$ cat src/rtl/rr_mux_pkg.sv
// Shared types and default sizing for the rr_mux output-register multiplexer.
package rr_mux_pkg;
  typedef enum logic {EMPTY = 1'b0, FULL = 1'b1} state_t;

  localparam int DEF_N_CH  = 4;
  localparam int DEF_WIDTH = 8;
endpackage

$ cat src/rtl/rr_arbiter.sv
// Rotating-priority search: one-hot grant to the first request found above ptr.
module rr_arbiter #(
  parameter int N_CH = 4
) (
  input  logic [N_CH-1:0]         req,
  input  logic [$clog2(N_CH)-1:0] ptr,
  input  logic                    en,
  output logic [N_CH-1:0]         grant
);
  localparam int PW = $clog2(N_CH);

  logic [PW-1:0] idx;
  logic          found;

  // Offsets 1..N_CH visit ptr+1 first and ptr itself last.
  always_comb begin
    grant = '0;
    found = 1'b0;
    idx   = '0;
    for (int k = 1; k <= N_CH; k++) begin
      idx = PW'((int'(ptr) + k) % N_CH);
      if (en && !found && req[idx]) begin
        grant[idx] = 1'b1;
        found      = 1'b1;
      end
    end
  end
endmodule

$ cat src/rtl/rr_mux.sv
// N_CH-to-1 mux into a single output register, fixed-select or round-robin.
// Optional transfer counter port enabled by macro RR_MUX_XFER_CNT_EN.
module rr_mux
  import rr_mux_pkg::*;
#(
  parameter int N_CH  = DEF_N_CH,
  parameter int WIDTH = DEF_WIDTH
) (
  input  logic                    clk,
  input  logic                    reset,
  input  logic [N_CH-1:0]         in_valid,
  input  logic [N_CH*WIDTH-1:0]   in_data,
  output logic [N_CH-1:0]         in_ready,
  input  logic                    mode,
  input  logic [$clog2(N_CH)-1:0] sel,
  output logic                    out_valid,
  output logic [WIDTH-1:0]        out_data,
  output logic [$clog2(N_CH)-1:0] out_ch,
  input  logic                    out_ready
`ifdef RR_MUX_XFER_CNT_EN
  ,
  output logic [15:0]             xfer_cnt
`endif
);
  localparam int PW = $clog2(N_CH);

  state_t            state, state_nx;
  logic [PW-1:0]     ptr;
  logic              free;
  logic [N_CH-1:0]   rr_grant, fix_grant;
  logic              gnt_any;
  logic [PW-1:0]     gnt_idx;
  logic [WIDTH-1:0]  gnt_data;

  // Reset blocks grants so nothing is accepted that the reset would then drop.
  assign free      = !reset && ((state == EMPTY) || out_ready);
  assign out_valid = (state == FULL);

  always_comb begin
    fix_grant = '0;
    if (!mode && free && (int'(sel) < N_CH) && in_valid[sel])
      fix_grant[sel] = 1'b1;
  end

  rr_arbiter #(.N_CH(N_CH)) u_arb (
    .req   (in_valid),
    .ptr   (ptr),
    .en    (free && mode),
    .grant (rr_grant)
  );

  assign in_ready = mode ? rr_grant : fix_grant;
  assign gnt_any  = |in_ready;

  always_comb begin
    gnt_idx = '0;
    for (int i = 0; i < N_CH; i++)
      if (in_ready[i]) gnt_idx = PW'(i);
  end

  assign gnt_data = in_data[int'(gnt_idx)*WIDTH +: WIDTH];

  always_comb begin
    state_nx = state;
    case (state)
      EMPTY:   if (gnt_any) state_nx = FULL;
      FULL:    if (out_ready && !gnt_any) state_nx = EMPTY;
      default: state_nx = EMPTY;
    endcase
  end

  always_ff @(posedge clk) begin
    if (reset) state <= EMPTY;
    else       state <= state_nx;
  end

  // ptr starts at N_CH-1 so the first round-robin search begins at channel 0.
  always_ff @(posedge clk) begin
    if (reset) begin
      out_data <= '0;
      out_ch   <= '0;
      ptr      <= PW'(N_CH - 1);
    end else if (gnt_any) begin
      out_data <= gnt_data;
      out_ch   <= gnt_idx;
      if (mode) ptr <= gnt_idx;
    end
  end

`ifdef RR_MUX_XFER_CNT_EN
  always_ff @(posedge clk) begin
    if (reset)
      xfer_cnt <= '0;
    else if (out_valid && out_ready && (xfer_cnt != 16'hFFFF))
      xfer_cnt <= xfer_cnt + 16'd1;
  end
`endif
endmodule

$ cat config.mk
export PLATFORM = ihp-sg13g2
export DESIGN_NAME = rr_mux
export DESIGN_NICKNAME = d
export VERILOG_FILES = /design/src/rtl/rr_mux_pkg.sv /design/src/rtl/rr_arbiter.sv /design/src/rtl/rr_mux.sv
export SDC_FILE = /design/constraint.sdc
export NUM_CORES = 1
export LEC_CHECK = 0
export BUFFER_PORTS_ARGS = -buffer_cell sg13g2_buf_4
export CAP_MARGIN = 40
export CELL_PAD_IN_SITES_DETAIL_PLACEMENT = 1
export CELL_PAD_IN_SITES_GLOBAL_PLACEMENT = 2
export CORE_MARGIN = 18
export CORE_UTILIZATION = 27
export DETAILED_ROUTE_END_ITERATION = 10
export PLACE_DENSITY = 0.91
export SLEW_MARGIN = 20
export SYNTH_ARGS = -nofsm -noshare
export SYNTH_HDL_FRONTEND = slang
export SYNTH_SLANG_ARGS = --single-unit
export TNS_END_PERCENT = 30
$ cat constraint.sdc
create_clock -name clk -period 1.45 [get_ports clk]
set_input_delay 0.2175 -clock clk [delete_from_list [all_inputs] [get_ports clk]]
set_output_delay 0.2175 -clock clk [all_outputs]
set_load 0.005 [all_outputs]
==> results.md, run 1 <==
* Clk Latency, worst-skew pair at 170 ps
* Clock power share at 16.0%
* Tot Pwr at 0.990 mW
* Final Skew at 1.96 ps
* Switch Pwr at 0.209 mW
* Status: completed
* Final HPWL DP at 4980 µm
* Chip height at 118 µm
* PwrDens at 346 nW/µm²
* Pin count of the biggest net entering global routing at 9
* Final hold slack at 188 ps
* Final period utilization at 98.7%
* Gate power share at 27.4%
* Final Cell Area at 2860 µm²
* Synth Flop Type: dfrbpq_1
* Synthesized instance count at 130
* Cell variety after synth at 26
* Slew Limit Fails at 0
* PortBufs at 56
* Diodes inserted at 0
* Cell Area, Synth at 1810 µm²
* Synth warn at 1
* R2R Setup Slk at 80 ps
* Worst-Margin Slew at 230 ps
* Worst Hold Class: in -> reg
* Syn-to-layout area delta at 58.6%
* Post-route ant nets at 0
* Core Area at 6440 µm²
* Sequential share of power at 56.6%
* CP dominant cell by count: buf_8
* Seq. cell area at 640 µm²
* Critical path's slowest cell: dfrbpq_2
* Wire length per cell at 27.6 µm
* Max clock buf depth at 2
* Total Routing Usage GR at 6.02%
* Layout fillers at 487
* Peak VDD IR at 3.43 mV
* CP Launch Type: flop
* DR iter-0 viols at 66
* Post-layout util at 44.5%
* Critical Path RT at 1230 ps
* CTS tree: done
* Ports at 57
* Tap Count at 0
* Grt total ovfl at 0
* Fin crit period at 1430 ps
* Hold Buf Count CTS at 0
* Final std cells w/o fill at 215
* Vias in the first global route at 1362
* Critical Setup Path Class: reg -> out
* # DRC at 0
* Int Pwr at 0.780 mW
* Clock root cell: buf_4
* Chip width at 118 µm
* Die area at 13900 µm²
* Max Cap Viol at 0
* Placed inst area at 2720 µm²
* RSZ-0062 raised after global routing: yes
* Fmax at 698 MHz
* Final setup margin at 18.2 ps
* WP buf/inv at 3
* Initial antenna violation count at 0
* Max-fanout violation count at 0
* Leakage at 221 nW
* Worst-path clk slew at 50 ps
* Gpl congestion at 0.592
* Initial Util at 28.0%
* Placed cells at 205
* CP max FO at 7
* Setup TNS at 0 ps
* Synthesized area per cell at 13.9 µm²
* Max_slew headroom at 90.8%
* DP Worst Slack at -0.823 ps
* Post-Route WL at 5930 µm
* Multi-input gate area at 1030 µm²
* Synthesized flop and latch total at 13
* Critical Path End Type: primary output
* NumNets Final at 258
* # H-tree levels at 1
* Sequential area share after synthesis at 35.3%
* DRT Pass-1 Iters at 4
* Cells along the critical path: nand2b_2 -> nor2b_1 -> a221oi_1 -> or2_1 -> inv_4 -> buf_8 -> buf_8
* Cell row count at 21
* Vias per Instance at 5.79
* Slowest Stage Delay on Critical Path at 210 ps
* Endpoints failing setup at 0
* Inserted Clock Buffers at 3
* Sink Count at 13
* First-pass GRT wire length at 9150 µm
* Top delay family on crit path: simple AND/OR/NAND/NOR gates
* Arr. time, crit path at 1210 ps
* Fraction of layout cells with a size suffix above 1 at 33.5%
* Switching Share at 21.1%
* Final Hold Viols at 0
* Routed vias at 1244
[per-layer routing]
metal   vias up  wire, µm  part of all wire [%]  GRT usage, %
Metal2      582      2830                    48          13.8
Metal5        -         0                     0             0
Metal3       14      3030                    51          10.6
Metal1      648         -                     -             -
Metal4        0        71                   1.2         0.103
[what timing repair did]
item / 4_1_cts / 5_1_grt
setup endpoints to repair: 1 / 7
setup buffers: 0 / 6
pin swaps: 0 / 2
resized for setup: 1 / 9
[state kept, by name, summed over array words and instances, names as in the netlist]
register   count
out_data       8
out_ch         2
ptr            2
out_valid      1
[cells by family (layout without fill, tap and decap cells)]
group                  count (synthesis)  after routing  share of synthesized area [%]
AOI/OAI and AO/OA                     46             46                           26.5
buffers and inverters                 16             89                           7.94
DFF                                   13             13                           35.3
other                                  1             13                          0.402
and+or+nand+nor                       54             54                           29.8
[synth_stat cells (3+ instances only)]
library cell,instances,share of area (%)
o21ai_1,23,12
dfrbpq_1,13,35
a21oi_1,10,5.0
nand2b_1,10,5.0
nand4_1,10,6.0
a221oi_1,9,7.2
and3_1,8,5.6
inv_1,6,1.8
nor2b_1,5,2.5
nand2_1,4,1.6
nor2_1,4,1.6
a21o_1,3,2.1
buf_1,3,1.2
buf_2,3,1.5
or2_1,3,1.5
[final timing paths]
kind         startpoint     endpoint  depth (start not counted)
max              ptr[1]  in_ready[1]                          7
min               reset    out_valid                          2
max reg2reg      ptr[1]  out_data[7]                          8
min reg2reg   out_ch[1]    out_ch[1]                          2
[power by group through the flow]
stage                     combinational [mW]  sequential [mW]  clock, mW
after floorplan                        0.104            0.562          0
after global placement                 0.255            0.563          0
after detailed placement               0.261            0.566          0
after CTS                              0.263            0.560      0.166
after global routing                   0.298            0.563      0.185
final                                  0.271            0.560      0.158
[area by class of cell]
| type | instances | share of cell area [%] |
|---|---|---|
| Clock inverter | 1 | 0.190 |
| Inverter | 8 | 1.77 |
| Clock buffer | 3 | 1.52 |
| Tie cell | 13 | 3.30 |
| Multi-Input combinational cell | 100 | 36.0 |
| Timing Repair Buffer | 77 | 34.9 |
| Sequential cell | 13 | 22.4 |
[cells in the final DEF (no fill, tap or decap), drive strengths merged]
cell type and instances:
a21o 3, a21oi 10, a221oi 9, a22oi 1, and2 1, and3 8, buf 80, dfrbpq 13
inv 9, nand2 4, nand2b 11, nand3 2, nand4 10, nor2 4, nor2b 6, nor3 2
nor4 2, o21ai 23, or2 3, or3 1, tiehi 13
No activity file was read; power rests on OpenSTA's default activity.
==> inputs of run 2 (changes only) <==
--- a/config.mk
+++ b/config.mk
@@ -10,11 +10,12 @@
 export CELL_PAD_IN_SITES_DETAIL_PLACEMENT = 1
 export CELL_PAD_IN_SITES_GLOBAL_PLACEMENT = 2
 export CORE_MARGIN = 18
-export CORE_UTILIZATION = 27
+export CORE_UTILIZATION = 28
 export DETAILED_ROUTE_END_ITERATION = 10
-export PLACE_DENSITY = 0.91
+export PLACE_DENSITY = 0.92
 export SLEW_MARGIN = 20
 export SYNTH_ARGS = -nofsm -noshare
 export SYNTH_HDL_FRONTEND = slang
+export SYNTH_HIERARCHICAL = 1
 export SYNTH_SLANG_ARGS = --single-unit
 export TNS_END_PERCENT = 30
==> run 2 against run 1 <==
- the run now ends with negative setup slack unresolved
- first-iteration DRC count up 11%
- sequential power down 5.0%
- clock skew about the same
- critical endpoint is now out_data[2]
- die area up 6.0%
- setup slack worse by 27 ps
- worst hold slack better by 130 ps
- critical path depth up 6
- via count up 16%
- wire length up 11%
- synthesized cell count up 23%
- global-route usage up 0.13 points
==> results.md, run 2 <==
* Most frequent cells in the layout: 61 x buf_4, 25 x inv_1, 20 x buf_1, 19 x nand3_1, 14 x o21ai_1 (was 58 x buf_4, 23 x o21ai_1, 16 x buf_1, 13 x tiehi, 11 x dfrbpq_1)
* Cell row count at 22 (was 21)
* Pin count of the biggest net entering global routing at 9 (unchanged)
* Detail Route Metal3 WL at 2600 µm (was 3030 µm)
* Core Area at 7070 µm² (was 6440 µm²)
* Max clock buf depth at 2 (unchanged)
* Fin crit period at 1460 ps (was 1430 ps)
* Final HPWL DP at 5360 µm (was 4980 µm)
* Layout fillers at 542 (was 487)
* Grt total ovfl at 0 (unchanged)
* Arr. time, crit path at 1520 ps (was 1210 ps)
* Gpl congestion at 0.481 (was 0.592)
* Post-Route WL at 6610 µm (was 5930 µm)
* Routed length on Metal4 at 167 µm (was 71 µm)
* Clk Latency, worst-skew pair at 180 ps (was 170 ps)
* Sink Count at 13 (unchanged)
* Fraction of layout cells with a size suffix above 1 at 36.4% (was 33.5%)
* Most frequent cell after synthesis: inv_1 (was o21ai_1)
* RSZ-0062 raised after global routing: yes (unchanged)
* Total Routing Usage GR at 6.16% (was 6.02%)
* CP max FO at 8 (was 7)
* WP buf/inv at 4 (was 3)
* Critical path depth in cells at 13 (was 7)
* PwrDens at 287 nW/µm² (was 346 nW/µm²)
* Final period utilization at 101% (was 98.7%)
* Inserted Clock Buffers at 3 (unchanged)
* Fmax at 686 MHz (was 698 MHz)
* Initial Util at 28.8% (was 28.0%)
* WL Metal2 at 3840 µm (was 2830 µm)
* Slew Limit Fails at 0 (unchanged)
* Top delay family on crit path: simple AND/OR/NAND/NOR gates (unchanged)
* Most flops, register: out_data (unchanged)
* Leading cell type in the layout, fill and taps excluded: buf_4 (unchanged)
* Chip height at 121 µm (was 118 µm)
* Failing checks: negative setup slack
* Die area at 14700 µm² (was 13900 µm²)
* Final setup margin at -8.70 ps (was 18.2 ps)
* R2R Setup Slk at -9 ps (was 80 ps)
* Critical Setup Path Class: reg -> reg (was reg -> out)
* Synthesized instance count at 160 (was 130)
* Slowest Stage Delay on Critical Path at 200 ps (was 210 ps)
* Max_slew headroom at 91.9% (was 90.8%)
* CTS tree: done (unchanged)
* Synth Flop Type: dfrbpq_1 (unchanged)
* Synthesized flop and latch total at 13 (unchanged)
* NumNets Final at 304 (was 258)
* Post-synth top area cell: dfrbpq_1 (unchanged)
* Synth top area cells: dfrbpq_1 31%, nand3_1 8.5%, a221oi_1 7.9%, inv_1 6.7%, a21o_1 6.2% (was dfrbpq_1 35%, o21ai_1 12%, a221oi_1 7.2%, nand4_1 6.0%, and3_1 5.6%)
* Final Skew at 1.51 ps (was 1.96 ps)
* # H-tree levels at 1 (unchanged)
* Synth top area share at 31.3% (was 35.3%)
* Worst Hold Class: in -> reg (unchanged)
* CP Launch Type: flop (unchanged)
* Final Hold Viols at 0 (unchanged)
* Initial antenna violation count at 0 (unchanged)
* Max Cap Viol at 0 (unchanged)
* Hold path cells at 3 (was 2)
* Endpoints failing setup at 2 (was 0)
* Cell variety after synth at 26 (unchanged)
* Post-layout util at 47.1% (was 44.5%)
* Synthesized area per cell at 12.7 µm² (was 13.9 µm²)
* Ports at 57 (unchanged)
* Critical Path RT at 1520 ps (was 1230 ps)
* Worst-path clk slew at 50 ps (about the same)
* Sequential area share after synthesis at 31.3% (was 35.3%)
* Synth top cells by count: 25 x inv_1, 19 x nand3_1, 14 x o21ai_1, 13 x dfrbpq_1, 11 x a221oi_1 (was 23 x o21ai_1, 13 x dfrbpq_1, 10 x a21oi_1, 10 x nand2b_1, 10 x nand4_1)
* Status: finished, violations left (was completed)
* Cells along the critical path: nor2b_2 -> nor3_2 -> buf_2 -> buf_2 -> nand2_2 -> nor3_2 -> buf_2 -> nor4_2 -> nor2_1 -> nor3_2 -> buf_4 -> and2_1 -> a21o_1 (was nand2b_2 -> nor2b_1 -> a221oi_1 -> or2_1 -> inv_4 -> buf_8 -> buf_8)
* Max-fanout violation count at 0 (unchanged)
* Post-route ant nets at 0 (unchanged)
* Synth warn at 4 (was 1)
* Vias in the first global route at 1541 (was 1362)
* Syn-to-layout area delta at 63.6% (was 58.6%)
* Leakage at 229 nW (was 221 nW)
* PortBufs at 56 (unchanged)
* R2R depth at 13 (was 8)
* DR iter-0 viols at 73 (was 66)
* Clock root cell: buf_4 (unchanged)
* Worst-Margin Slew at 203 ps (was 230 ps)
* Biggest regs: out_data (8), out_ch (2), ptr (2) (unchanged)
* Cell Area, Synth at 2030 µm² (was 1810 µm²)
* Max reg flops at 8 (unchanged)
* Tap Count at 0 (unchanged)
* First-pass GRT wire length at 10100 µm (was 9150 µm)
* Tot Pwr at 0.955 mW (was 0.990 mW)
* Vias per Instance at 5.51 (was 5.79)
* Routed vias at 1439 (was 1244)
* Critical path's slowest cell: dfrbpq_2 (unchanged)
* Chip width at 121 µm (was 118 µm)
* Diodes inserted at 0 (unchanged)
* Peak VDD IR at 2.22 mV (was 3.43 mV)
* Wire length per cell at 25.3 µm (was 27.6 µm)
* DRT Pass-1 Iters at 4 (unchanged)
* Critical Path End Type: flop (was primary output)
* # DRC at 0 (unchanged)
-- run 2: cell type report --
| cell class | instances | area [µm²] | share of cell area [%] |
|---|---|---|---|
| multi-input cells | 113 | 1240 | 37.2 |
| repair buffers | 93 | 1170 | 35.1 |
| flip-flops and latches | 13 | 640 | 19.2 |
| inverters | 25 | 138 | 4.14 |
| tie cells | 13 | 94.3 | 2.84 |
| clock buffers | 3 | 43.5 | 1.31 |
| clock inverters | 1 | 5.44 | 0.164 |
-- run 2: report_power, final --
group	total, mW	internal [mW]	switching (mW)
clock network	0.163	0.0786	0.0841
logic	0.260	0.151	0.110
registers	0.532	0.520	0.0123
-- run 2: layer usage --
layer | part of all wire, % | GRT usage [%]
Metal3 | 39 | 9.16
Metal2 | 58 | 16.3
Metal5 | 0 | 0
Metal4 | 2.5 | 0
-- run 2: cells by family after synthesis --
kind of cell	Yosys count	share of synthesized area (%)
buffers and inverters	33	11.3
multiplexers	1	1.87
AO/OA/AOI/OAI	45	24.9
other	1	0.357
AND/OR/NAND/NOR	67	30.2
flip-flops	13	31.3
-- run 2: metrics by stage --
step | setup WS, ps | TNS (ps) | cells | hold WS, ps | area, µm²
6_report | -8.70 | -12.5 | 261 | 314 | 3330
5_1_grt | -104 | -1040 | 261 | 331 | 3330
4_1_cts | -0.413 | -0.413 | 255 | 321 | 3240
3_5_place_dp | -60.2 | -490 | 246 | 316 | 3100
3_3_place_gp | 17.3 | 0 | 246 | 312 | 3100
2_1_floorplan | 7.57 | 0 | 172 | 281 | 2140
-- run 2: repair_timing --
action / CTS / global route
pin swaps: 4 / 16
setup buffers: 6 / 6
hold buffers: 0 / 0
endpoints found under the setup margin: 10 / 14
resized for setup: 14 / 9
-- run 2: worst reg2reg max path: stages (launching register included) --
cell and delay (ps):
dfrbpq_2 200, nor2b_2 120, nor3_2 40, buf_2 80, buf_2 70, nand2_2 30
nor3_2 40, buf_2 80, nor4_2 190, nor2_1 110, nor3_2 80, buf_4 140
and2_1 100, a21o_1 70
-- run 2: path summary, 6_finish.rpt --
kind,start,endpoint
max reg2reg,out_valid,out_data[2]
max,out_valid,out_data[2]
min reg2reg,out_ch[0],out_ch[0]
min,out_ready,out_valid
==> inputs of run 3 (changes only) <==
==> constraint.sdc (replaced) <==
create_clock -name clk -period 1.5 [get_ports clk]
set_input_delay 0.225 -clock clk [delete_from_list [all_inputs] [get_ports clk]]
set_output_delay 0.225 -clock clk [all_outputs]
set_load 0.005 [all_outputs]
==> run 3 against run 2 <==
- the run now ends clean
- clock skew about the same
- clock power shrank 4%
- final cell count shrank 3.4%
- non-clock buffer count decreased by 9
- setup slack gained 45 ps
- worst hold slack lost 14 ps
- final area is 3.5% lower
- utilization is 1.7 points lower
- maximum frequency fell by 0.33%
- clock-buffer cell count unchanged
- power shrank 4.7%
- critical path type unchanged
- highest routed layer unchanged
==> results.md, run 3 (synthesized netlist as in run 2, its figures left out) <==
* Worst Hold Class: in -> reg (unchanged)
* Worst-Margin Slew at 232 ps (was 203 ps)
* Int Pwr at 0.716 mW (was 0.749 mW)
* Status: completed (was finished, violations left)
* Metal2 GRT Util at 15.6% (was 16.3%)
* Leading cell type in the layout, fill and taps excluded: buf_4 (unchanged)
* Leakage at 234 nW (was 229 nW)
* Inserted Clock Buffers at 3 (unchanged)
* Final period utilization at 97.6% (was 101%)
* Max_slew headroom at 90.7% (was 91.9%)
* Layout fillers at 546 (was 542)
* Sequential share of power at 56.5% (was 55.7%)
* Tap Count at 0 (unchanged)
* FF-to-FF Start: ptr[1] (was out_valid)
* Max-fanout violation count at 0 (unchanged)
* Placed inst area at 3020 µm² (was 3100 µm²)
* Grt total ovfl at 0 (unchanged)
* PortBufs at 56 (unchanged)
* Max clock buf depth at 2 (unchanged)
* Routed vias at 1376 (was 1439)
* Sink Count at 13 (unchanged)
* CTS tree: done (unchanged)
* Final hold slack at 300 ps (was 314 ps)
* CP max FO at 8 (unchanged)
* Critical Setup Path Class: reg -> reg (unchanged)
* Most flops, register: out_data (unchanged)
* # DRC at 0 (unchanged)
* Critical Path RT at 1560 ps (was 1520 ps)
* Final Cell Area at 3210 µm² (was 3330 µm²)
* Wire length per cell at 25.6 µm (was 25.3 µm)
* Top Usage Layer GRT: Metal2 (unchanged)
* PwrDens at 284 nW/µm² (was 287 nW/µm²)
* Fmax at 683 MHz (was 686 MHz)
* Final Hold Viols at 0 (unchanged)
* Endpoints failing setup at 0 (was 2)
* Critical Path End Type: flop (unchanged)
* Die area at 14700 µm² (unchanged)
* Chip width at 121 µm (unchanged)
* CP Launch Type: flop (unchanged)
* Peak VDD IR at 3.26 mV (was 2.22 mV)
* Max Cap Viol at 0 (unchanged)
* Fraction of layout cells with a size suffix above 1 at 32.1% (was 36.4%)
* Max reg flops at 8 (unchanged)
* Switch Pwr at 0.194 mW (was 0.206 mW)
* Clk Latency, worst-skew pair at 180 ps (about the same)
* # H-tree levels at 1 (unchanged)
* R2R depth at 10 (was 13)
* NumNets Final at 295 (was 304)
* Initial antenna violation count at 0 (unchanged)
* Detail Route Metal3 WL at 2490 µm (was 2600 µm)
* Gpl congestion at 0.474 (was 0.481)
* Hold path cells at 3 (unchanged)
* Cell row count at 22 (unchanged)
* Final HPWL DP at 5410 µm (was 5360 µm)
* Post-route ant nets at 0 (unchanged)
* Gate power share at 26.4% (was 27.2%)
* Post-Route WL at 6460 µm (was 6610 µm)
* Arr. time, crit path at 1530 ps (was 1520 ps)
* Clock power share at 17.1% (was 17.0%)
* Biggest regs: out_data (8), out_ch (2), ptr (2) (unchanged)
* Most frequent cells in the layout: 61 x buf_4, 25 x inv_1, 19 x nand3_1, 19 x buf_1, 14 x o21ai_1 (was 61 x buf_4, 25 x inv_1, 20 x buf_1, 19 x nand3_1, 14 x o21ai_1)
* Core Area at 7070 µm² (unchanged)
* Vias in the first global route at 1518 (was 1541)
* DRT Pass-1 Iters at 4 (unchanged)
* Post-layout util at 45.4% (was 47.1%)
* Clock root cell: buf_4 (unchanged)
* Worst-path clk slew at 50 ps (about the same)
* Worst hold start: reset (was out_ready)
* Final Skew at 1.54 ps (was 1.51 ps)
* Multi-input gate area at 1220 µm² (was 1240 µm²)
* R2R Setup Slk at 40 ps (was -9 ps)
* Fin crit period at 1460 ps (about the same)
* Chip height at 121 µm (unchanged)
* Syn-to-layout area delta at 57.8% (was 63.6%)
* Initial Util at 28.8% (unchanged)
* Worst r2r dst: out_data[0] (was out_data[2])
* Ports at 57 (unchanged)
* Switching Share at 21.3% (was 21.6%)
* WL Metal2 at 3890 µm (was 3840 µm)
* RSZ-0062 raised after global routing: yes (unchanged)
* First-pass GRT wire length at 9640 µm (was 10100 µm)
* Vias per Instance at 5.46 (was 5.51)
* DR iter-0 viols at 56 (was 73)
* Metal3 Resource Use GR at 8.61% (was 9.16%)
* Routed length on Metal4 at 80 µm (was 167 µm)
* Pin count of the biggest net entering global routing at 9 (unchanged)
* Seq. cell area at 639 µm² (was 640 µm²)
* Metal4 GRT Util at 0% (unchanged)
* Diodes inserted at 0 (unchanged)
* Total Routing Usage GR at 5.85% (was 6.16%)
* Hold Buf Count CTS at 0 (unchanged)
* Slew Limit Fails at 0 (unchanged)
* Hold worst-path end: out_ch[1] (was out_valid)
run 3: metal layers:
layer   share of wire [%]  up-vias
Metal4                1.2        0
Metal3                 39       21
Metal2                 60      611
Metal5                  0        -
Metal1                  -      744
run 3: how the worst max path moves through the flow:
stage	endpoint	cells past startpoint	start
final	out_data[0]	10	ptr[1]
after global routing	out_data[2]	10	ptr[1]
after CTS	in_ready[1]	8	out_valid
after detailed placement	out_data[7]	10	mode
after global placement	out_data[5]	10	mode
after floorplan	out_data[0]	10	mode
run 3: cell type report:
type | count | area share, %
inverter | 25 | 4.30
clock buffer | 3 | 1.36
sequential | 13 | 19.9
timing repair buffer | 84 | 33.4
clock inverter | 1 | 0.170
tie | 13 | 2.94
multi-input combinational | 113 | 37.9
run 3: timing repair:
action	in CTS	in global routing
cloned	0	0
endpoints found under the setup margin	1	12
setup buffers	0	7
gates resized for setup	1	17
pin swaps	0	5
run 3: worst max-delay path: stages, from the launching register on:
cell and delay (ps):
dfrbpq_1 240, nor2_1 60, a221oi_1 170, nor3_2 70
buf_1 90, nor4_2 200, nor2_1 100, nor3_1 100
buf_4 150, and2_1 100, a21o_1 70
run 3: power groups by stage:
stage | Combinational, mW | Sequential, mW | Clock [mW]
5_1_grt | 0.264 | 0.516 | 0.174
3_3_place_gp | 0.225 | 0.520 | 0
4_1_cts | 0.230 | 0.514 | 0.163
3_5_place_dp | 0.228 | 0.520 | 0
6_report | 0.241 | 0.514 | 0.156
2_1_floorplan | 0.0944 | 0.518 | 0
run 3: per-stage QoR:
| step | TNS, ps | power (mW) | instances | setup slack, ps |
|---|---|---|---|---|
| 2_1_floorplan | 0 | 0.612 | 172 | 41.0 |
| 3_3_place_gp | 0 | 0.745 | 241 | 35.5 |
| 3_5_place_dp | -160 | 0.749 | 241 | -45.8 |
| 4_1_cts | 0 | 0.906 | 245 | 5.65 |
| 5_1_grt | -395 | 0.954 | 252 | -47.3 |
| 6_report | 0 | 0.910 | 252 | 36.5 |
